==> config.mk <==
export PLATFORM = ihp-sg13g2
export DESIGN_NAME = regfile_mp
export DESIGN_NICKNAME = d
export VERILOG_FILES = /design/src/rtl/regfile_pkg.sv /design/src/rtl/regfile_scoreboard.sv /design/src/rtl/regfile_mp.sv
export SDC_FILE = /design/constraint.sdc
export NUM_CORES = 2
export LEC_CHECK = 0
export BUFFER_PORTS_ARGS = -buffer_cell sg13g2_buf_2
export CAP_MARGIN = 20
export CORE_ASPECT_RATIO = 1.75
export CORE_MARGIN = 35
export CORE_UTILIZATION = 60
export DETAILED_ROUTE_END_ITERATION = 10
export HOLD_SLACK_MARGIN = 0.03
export PLACE_DENSITY = 0.8
export SLEW_MARGIN = 20
export SYNTH_ARGS = -nofsm -noshare
export SYNTH_HDL_FRONTEND = slang
export SYNTH_SLANG_ARGS = --single-unit
==> constraint.sdc <==
create_clock -name clk -period 3.25 [get_ports clk]
set_input_delay 0.1625 -clock clk [delete_from_list [all_inputs] [get_ports clk]]
set_output_delay 0.1625 -clock clk [all_outputs]
set_load 0.05 [all_outputs]
==> src/rtl/regfile_pkg.sv <==
// Shared definitions for the multi-port register file.
//   regfile_aw()  address width for a given register count
//   REGFILE_AW    address width of the default 32-entry configuration
//   reg_addr_t    register index of the default configuration
//   reg_data_t    register value of the default configuration
package regfile_pkg;

  localparam int REGFILE_DATA_WIDTH = 32;
  localparam int REGFILE_NUM_REGS   = 32;

  // Clamped to 1 so a degenerate count never yields a zero-width address.
  function automatic int regfile_aw(input int num_regs);
    return (num_regs < 2) ? 1 : $clog2(num_regs);
  endfunction

  localparam int REGFILE_AW = regfile_aw(REGFILE_NUM_REGS);

  typedef logic [REGFILE_AW-1:0]         reg_addr_t;
  typedef logic [REGFILE_DATA_WIDTH-1:0] reg_data_t;

endpackage

==> src/rtl/regfile_scoreboard.sv <==
// Per-register busy bits for RAW hazard detection.
//   clk, rst_n   clock, asynchronous active-low reset
//   wr_valid     qualified write strobes (reg-0 writes already removed when hardwired)
//   wr_addr      packed write addresses, port w at [w*AW +: AW]
//   rsv_en       reserve rsv_addr (new producer issued)
//   rsv_addr     register to reserve
//   busy         one bit per register, 1 = producer in flight
module regfile_scoreboard
  import regfile_pkg::*;
#(
  parameter int NUM_REGS     = 32,
  parameter int NUM_WR_PORTS = 1,
  parameter int ZERO_REG     = 1,
  localparam int AW          = regfile_aw(NUM_REGS)
) (
  input  logic                       clk,
  input  logic                       rst_n,
  input  logic [NUM_WR_PORTS-1:0]    wr_valid,
  input  logic [NUM_WR_PORTS*AW-1:0] wr_addr,
  input  logic                       rsv_en,
  input  logic [AW-1:0]              rsv_addr,
  output logic [NUM_REGS-1:0]        busy
);

  logic [NUM_REGS-1:0] busy_nxt;

  // Writes clear first, then a reservation sets: a same-cycle reserve on the
  // written register is a newer producer and must leave the bit set.
  always_comb begin
    busy_nxt = busy;
    for (int w = 0; w < NUM_WR_PORTS; w++) begin
      if (wr_valid[w]) busy_nxt[wr_addr[w*AW +: AW]] = 1'b0;
    end
    if (rsv_en) busy_nxt[rsv_addr] = 1'b1;
    if (ZERO_REG != 0) busy_nxt[0] = 1'b0;
  end

  always_ff @(posedge clk or negedge rst_n) begin
    if (!rst_n) busy <= '0;
    else        busy <= busy_nxt;
  end

endmodule

==> src/rtl/regfile_mp.sv <==
// Parametrised multi-port register file with write-to-read bypass and busy
// scoreboard.
//   clk, rst_n   clock, asynchronous active-low reset
//   rs_addr      packed read addresses, port p at [p*AW +: AW]
//   rs_data      packed combinational read data, port p at [p*DATA_WIDTH +: DATA_WIDTH]
//   rs_busy      addressed register has a pending producer
//   wr_en        write strobes
//   wr_addr      packed write addresses
//   wr_data      packed write data
//   rsv_en       mark rsv_addr busy
//   rsv_addr     register to reserve
//   wr_conflict  one-cycle pulse: two or more ports wrote one address last cycle
module regfile_mp
  import regfile_pkg::*;
#(
  parameter int DATA_WIDTH   = 32,
  parameter int NUM_REGS     = 32,
  parameter int NUM_RD_PORTS = 2,
  parameter int NUM_WR_PORTS = 1,
  parameter int BYPASS       = 1,
  parameter int ZERO_REG     = 1,
  localparam int AW          = regfile_aw(NUM_REGS)
) (
  input  logic                               clk,
  input  logic                               rst_n,
  input  logic [NUM_RD_PORTS*AW-1:0]         rs_addr,
  output logic [NUM_RD_PORTS*DATA_WIDTH-1:0] rs_data,
  output logic [NUM_RD_PORTS-1:0]            rs_busy,
  input  logic [NUM_WR_PORTS-1:0]            wr_en,
  input  logic [NUM_WR_PORTS*AW-1:0]         wr_addr,
  input  logic [NUM_WR_PORTS*DATA_WIDTH-1:0] wr_data,
  input  logic                               rsv_en,
  input  logic [AW-1:0]                      rsv_addr,
  output logic                               wr_conflict
);

  logic [DATA_WIDTH-1:0]   regs [NUM_REGS];
  logic [NUM_WR_PORTS-1:0] wr_valid;
  logic [NUM_REGS-1:0]     busy;
  logic                    conflict_c;

  // A hardwired-zero target makes the write invisible everywhere: no store,
  // no forward, no scoreboard clear, no conflict. Gating with rst_n keeps
  // reads at zero while reset is held even if strobes are active.
  always_comb begin
    wr_valid = '0;
    for (int w = 0; w < NUM_WR_PORTS; w++) begin
      wr_valid[w] = rst_n && wr_en[w] &&
                    !((ZERO_REG != 0) && (wr_addr[w*AW +: AW] == '0));
    end
  end

  always_comb begin
    conflict_c = 1'b0;
    for (int i = 0; i < NUM_WR_PORTS; i++) begin
      for (int j = i + 1; j < NUM_WR_PORTS; j++) begin
        if (wr_valid[i] && wr_valid[j] &&
            (wr_addr[i*AW +: AW] == wr_addr[j*AW +: AW])) conflict_c = 1'b1;
      end
    end
  end

  // Ascending port order makes the highest-index port win a collision.
  always_ff @(posedge clk or negedge rst_n) begin
    if (!rst_n) begin
      for (int r = 0; r < NUM_REGS; r++) regs[r] <= '0;
      wr_conflict <= 1'b0;
    end else begin
      for (int w = 0; w < NUM_WR_PORTS; w++) begin
        if (wr_valid[w]) regs[wr_addr[w*AW +: AW]] <= wr_data[w*DATA_WIDTH +: DATA_WIDTH];
      end
      wr_conflict <= conflict_c;
    end
  end

  regfile_scoreboard #(
    .NUM_REGS     (NUM_REGS),
    .NUM_WR_PORTS (NUM_WR_PORTS),
    .ZERO_REG     (ZERO_REG)
  ) u_scoreboard (
    .clk      (clk),
    .rst_n    (rst_n),
    .wr_valid (wr_valid),
    .wr_addr  (wr_addr),
    .rsv_en   (rsv_en),
    .rsv_addr (rsv_addr),
    .busy     (busy)
  );

  for (genvar p = 0; p < NUM_RD_PORTS; p++) begin : g_rd
    logic [AW-1:0]         addr;
    logic [DATA_WIDTH-1:0] data;
    logic                  fwd;

    assign addr = rs_addr[p*AW +: AW];

    always_comb begin
      data = regs[addr];
      fwd  = 1'b0;
      if (BYPASS != 0) begin
        for (int w = 0; w < NUM_WR_PORTS; w++) begin
          if (wr_valid[w] && (wr_addr[w*AW +: AW] == addr)) begin
            data = wr_data[w*DATA_WIDTH +: DATA_WIDTH];
            fwd  = 1'b1;
          end
        end
      end
      if ((ZERO_REG != 0) && (addr == '0)) data = '0;
    end

    assign rs_data[p*DATA_WIDTH +: DATA_WIDTH] = data;
    // A forwarded value is the producer's result, so the hazard is resolved.
    assign rs_busy[p] = busy[addr] & ~fwd;
  end

endmodule
* Word level (Yosys, flattened, before mapping)
Cells that the tools add are included.
** Storage, ports and cells
- Register bits after elaboration :: 1055
- Bits of input ports :: 56
** Operators by class
- Reductions and logical operators :: 11
- Equal/unequal tests :: 2
- Multiplexer cells :: 25
- Order comparisons :: 10
- Bitwise gates (word level) :: 10
** Operators by type and width (count)
- bitwise mux 1024 bit :: 1
- two-way mux 32 bit :: 11
- binary-select mux 32 bit (select 5 bit) :: 2
- demux 32 bit (select 5 bit) :: 1
- bitwise AND 32 bit :: 1
- inverter 32 bit :: 1
- OR 32 bit :: 1
- less-than comparator 5 x 6 -> 1 bit (second input constant) :: 4
- greater-or-equal comparator 6 bit (second input constant) :: 3
- inverter 5 -> 6 bit :: 3
- zero test 5 bit :: 3
- binary-select mux 1 bit (select 5 bit) :: 2
- demux 1 bit (select 5 bit) :: 2
- equality test 5 bit :: 2
- greater-or-equal comparator 5 x 1 -> 1 bit (second input constant) :: 2
- logical AND 1 bit :: 7
- less-than comparator 6 x 1 -> 1 bit (second input constant) :: 1
- two-way mux 1 bit :: 6
- bitwise AND 1 bit :: 2
- inverter 1 bit :: 2
- zero test 1 bit :: 1

* Logic depth before layout (Yosys ltp)
- Depth after elaboration :: 9
- Depth in mapped cells :: 10
- Gate-level depth less buffers :: 6

* Cells and area by module
Synthesis repeated with hierarchy kept, for this count alone.
** Second synthesis, totals
- Cell total of the unflattened synthesis :: 4363
- Area total of the unflattened synthesis :: 104795.6 um^2
** Modules (own cells, without submodules)
- regfile_mp :: cells each 4208, sequential area each 48596.9 um^2, area each 101954.3 um^2, times used 1
- regfile_scoreboard :: cells each 155, sequential area each 1518.7 um^2, area each 2841.4 um^2, times used 1

* Least setup slack after synthesis
OpenSTA, ideal clock, no wires.
- Kind :: input to output
- Start :: input port rs_addr[0]
- End :: output port rs_busy[0]
- Slack :: 1690 ps
- Required time :: 3087 ps
- Stages on the path :: 7
- Data arrival time :: 1398 ps
- Cells stage by stage :: buf_8 buf_8 buf_2 mux4_1 mux4_1 nor2_1 nor3_1
** Between the ends
- Longest elaborated chain between the ends :: 5
- Elaborated cells on any way between the ends :: 7
- Those cells by class :: eq/ne (1); mux (3); bitwise (2); reduce/logical (1)
** RTL lines
- from (decl) :: RTL line regfile_mp.sv:26 : input logic [NUM_RD_PORTS*AW-1:0] rs_addr,
- branches (longest 4 deep; another with binary-select mux 1 bit (select 5 bit))
- bitwise AND 1 bit (*) :: RTL line regfile_mp.sv:113 : assign rs_busy[p] = busy[addr] & ~fwd;
- to (decl) :: RTL line regfile_mp.sv:28 : output logic [NUM_RD_PORTS-1:0] rs_busy,
Mark *: on every way between the ends. The select of a mux whose other input is x is not followed.

* Worst setup path after layout
- Start :: input port rs_addr[0]
- End :: output port rs_data[26]
** Between the ends
- Longest elaborated chain between the ends :: 6
- Elaborated cells on any way between the ends :: 9
- Those cells by class :: eq/ne (1); mux (5); bitwise (1); reduce/logical (2)
** RTL lines
- inverter 5 -> 6 bit (not written as such) :: RTL line regfile_mp.sv:98 : data = regs[addr];
- binary-select mux 32 bit (select 5 bit) :: RTL line regfile_mp.sv:98
- two-way mux 32 bit (not written as such) (2 in series) :: RTL line regfile_mp.sv:98
- two-way mux 32 bit :: RTL line regfile_mp.sv:102 : if (wr_valid[w] && (wr_addr[w*AW +: AW] == addr)) begin
- two-way mux 32 bit (*) :: RTL line regfile_mp.sv:108 : if ((ZERO_REG != 0) && (addr == '0)) data = '0;
- to (decl) :: RTL line regfile_mp.sv:27 : output logic [NUM_RD_PORTS*DATA_WIDTH-1:0] rs_data,
Mark *: on every way between the ends. The rest lies on a longest branch, timed or not. The select of a mux whose other input is x is not followed.

==> impl_results.md <==
- Status: finished, violations left
- Violated checks: max-fanout violations
- Max-fanout violation count: 2
- Share of layout cells above drive strength 1: 8.95%
- Htree depth: 5
- Most common flop cell mapped by yosys: dfrbpq_1
- Register area share after synthesis: 48.5%
- Gr usage total: 14.0%
- Final HPWL DP: 202000 um
- Data required time of the critical path: 3.09 ns
- Worst slew margin: 67.2%
- Die Area: 238000 um2
- Filler Cell Count: 7130
- Power, Total: 36.2 mW
- DIE HEIGHT: 619 um
- Critical Path Sink Type: output port
- Top cell type's share of synthesized area: 48.5%
- Antenna violations before repair: 6
- Final setup vio count: 0
- Hold Vio Cnt, Final: 0
- Clock latency on the worst-skew pair: 0.40 ns
- Per-cell routed wire length: 56.0 um
- Row count: 144
- Vias per cell: 8.74
- First-pass detailed-route iteration total: 7
- Setup crit start: rs_addr[0]
- Post-Syn Nets: 4191
- Vias in the first global route: 40.5k
- Largest net degree at the start of global routing: 17
- Area delta synth->final: 9.35%
- Period utilization: 81.3%
- Setup Skew: 0 ns
- Most common cell after layout, fill and taps aside: mux2_1
- I/O pin count: 123
- Drt first-iter violations: 4412
- Residual DRC: 0
- Max_cap viols: 0
- TritonCTS buffer count: 177
- Initial Util: 60.6%
- Worst setup SP type: input pin
- Worst flop-to-flop path endpoint: regs[898]
- Unique masters post-synth: 40
- Antenna Nets Post-Route: 0
- Post-synth top area cell: dfrbpq_1
- Setup TNS Final: 0 ns
- Post-CTS Repair Setup Buffers: 0
- Leak pwr: 4510 nW
- Worst Setup Path Type: in -> out
- Power Dens Cells: 320 nW/um2
- Die X: 384 um
- Most frequent cells in the layout: 1091 x mux2_1, 1023 x dfrbpq_1, 736 x buf_1, 432 x mux4_1, 247 x o21ai_1
- Critical Path Fanout Max: 8
- #FFs+latches synth: 1023
- R2R Path Start: regs[898]
- CTS tree: built
- Metal3 wire length: 108000 um
- Unrepaired setup endpoints after global routing: false
- Root Buffer: buf_16
- Tmin final: 2.64 ns
- Final #Nets: 4830
- Min setup slack post-route: 0.607 ns
- Pre-CTS setup slack: 0.637 ns
- CP Data Arrival Time: 2.48 ns
- Routed WL: 268000 um
- First-pass GRT wire length: 373000 um
- Clock sinks: 1023
- Clock transition at the registers of the reported paths: 0.02 ns
- Via count: 41.8k
- Clock Path Buffers: 4
- Area of the mapped netlist: 103000 um2
- # port buffers: 121
- Ranking of synthesized cells by area: dfrbpq_1 48%, mux2_1 19%, mux4_1 16%, buf_4 2.4%, o21ai_1 2.2%
- Syn_area_per_cell: 25.0 um2
- Mapped Cells: 4135
- TAP cells: 0
- Worst Hold Class: in -> async
- Core Area: 171000 um2
- R2r worst-path depth: 2
- WL Metal4: 32800 um
- Final Max Slew Viols: 0
- FMAX: 378 MHz
- Resize count post-CTS: 0
- Worst-margin pin slew: 0.822 ns
- Metal2 Routed Length: 126000 um
- Gpl congestion: 0.550
- Maximum VDD drop: 4700 uV
- Cts-stage hold buffer count: 34
- Number of synthesis warnings: 1
- Global route overflow: 0
- Reg2reg setup slack: 2.70 ns
-- cell usage after synthesis, drive strengths merged (15+ instances only) --
library cell / n
mux2: 1091
dfrbpq: 1023
buf: 520
mux4: 432
o21ai: 247
nand2: 117
nand2b: 105
nor2: 100
a221oi: 90
or2: 69
a22oi: 64
nor4: 64
a21o: 57
nor2b: 30
a21oi: 25
nand3: 19
and2: 18
nor3: 15
-- registers in the layout, indices dropped and copies added (netlist names) --
signal and cells:
regs 992, u_scoreboard.busy 31
-- where the power goes --
group | internal, mW | switching (mW)
clock network | 7.93 | 3.97
logic | 2.25 | 1.78
registers | 19.3 | 0.968
total | 29.5 | 6.72
-- final cells by class --
| class | count | area, um2 | share of cell area [%] |
|---|---|---|---|
| Sequential cell | 1023 | 50100 | 44.3 |
| Multi-Input combinational cell | 2579 | 46900 | 41.5 |
| Clock buffer | 177 | 8030 | 7.10 |
| Timing Repair Buffer | 980 | 7940 | 7.02 |
| Inverter | 12 | 68.9 | 0.0610 |
| Antenna cell | 6 | 32.7 | 0.0289 |
| Tie cell | 1 | 7.26 | 0.00642 |
| Clock inverter | 1 | 5.44 | 0.00481 |
-- stage by stage --
step / instances / cell area, um2 / utilization, % / hold WS (ns)
3_3_place_gp: 4560 / 104000 / 61.2 / 0.282
3_5_place_dp: 4560 / 104000 / 61.2 / 0.294
2_1_floorplan: 4135 / 103000 / - / 0.260
4_1_cts: 4772 / 113000 / 66.3 / 0.0336
5_1_grt: 4779 / 113000 / 66.3 / 0.0609
6_report: 4779 / 113000 / 66.3 / 0.151
-- layer usage --
layer   share of wire, %  vias up  track usage (%)
Metal5              0.32        -           0.0795
Metal3                40     2983             20.2
Metal2                47    20600             34.1
Metal4                12       70             3.40
Metal1                 -    18100                -
-- logic make-up (layout without fill, tap and decap cells) --
kind of cell	after synthesis	count (layout)	share of synthesized area, %
mux	1523	1523	35.1
flops	1023	1023	48.5
simple gates	563	563	5.12
buf+inv	532	1170	6.19
compound gates	483	483	5.03
xor+xnor	10	10	0.140
other cells	1	7	0.00702
-- worst max-delay path by stage --
stage / cells after the start / endpoint / slack, ns
6_report: 10 / rs_data[26] / 0.61
5_1_grt: 10 / rs_data[26] / 0.51
4_1_cts: 10 / rs_data[26] / 0.62
3_5_place_dp: 10 / rs_data[26] / 0.64
3_3_place_gp: 10 / rs_data[58] / 0.65
2_1_floorplan: 7 / rs_busy[0] / 1.69
-- worst max-delay path, stage by stage --
cell     delay [ns]
buf_2          0.12
buf_1          0.21
buf_1          0.37
buf_1          0.42
mux4_1         0.28
a22oi_1        0.09
and3_1         0.14
nor4_2         0.34
a21o_1         0.18
buf_2          0.16
Note: power is estimated with default switching activity, not from simulation.
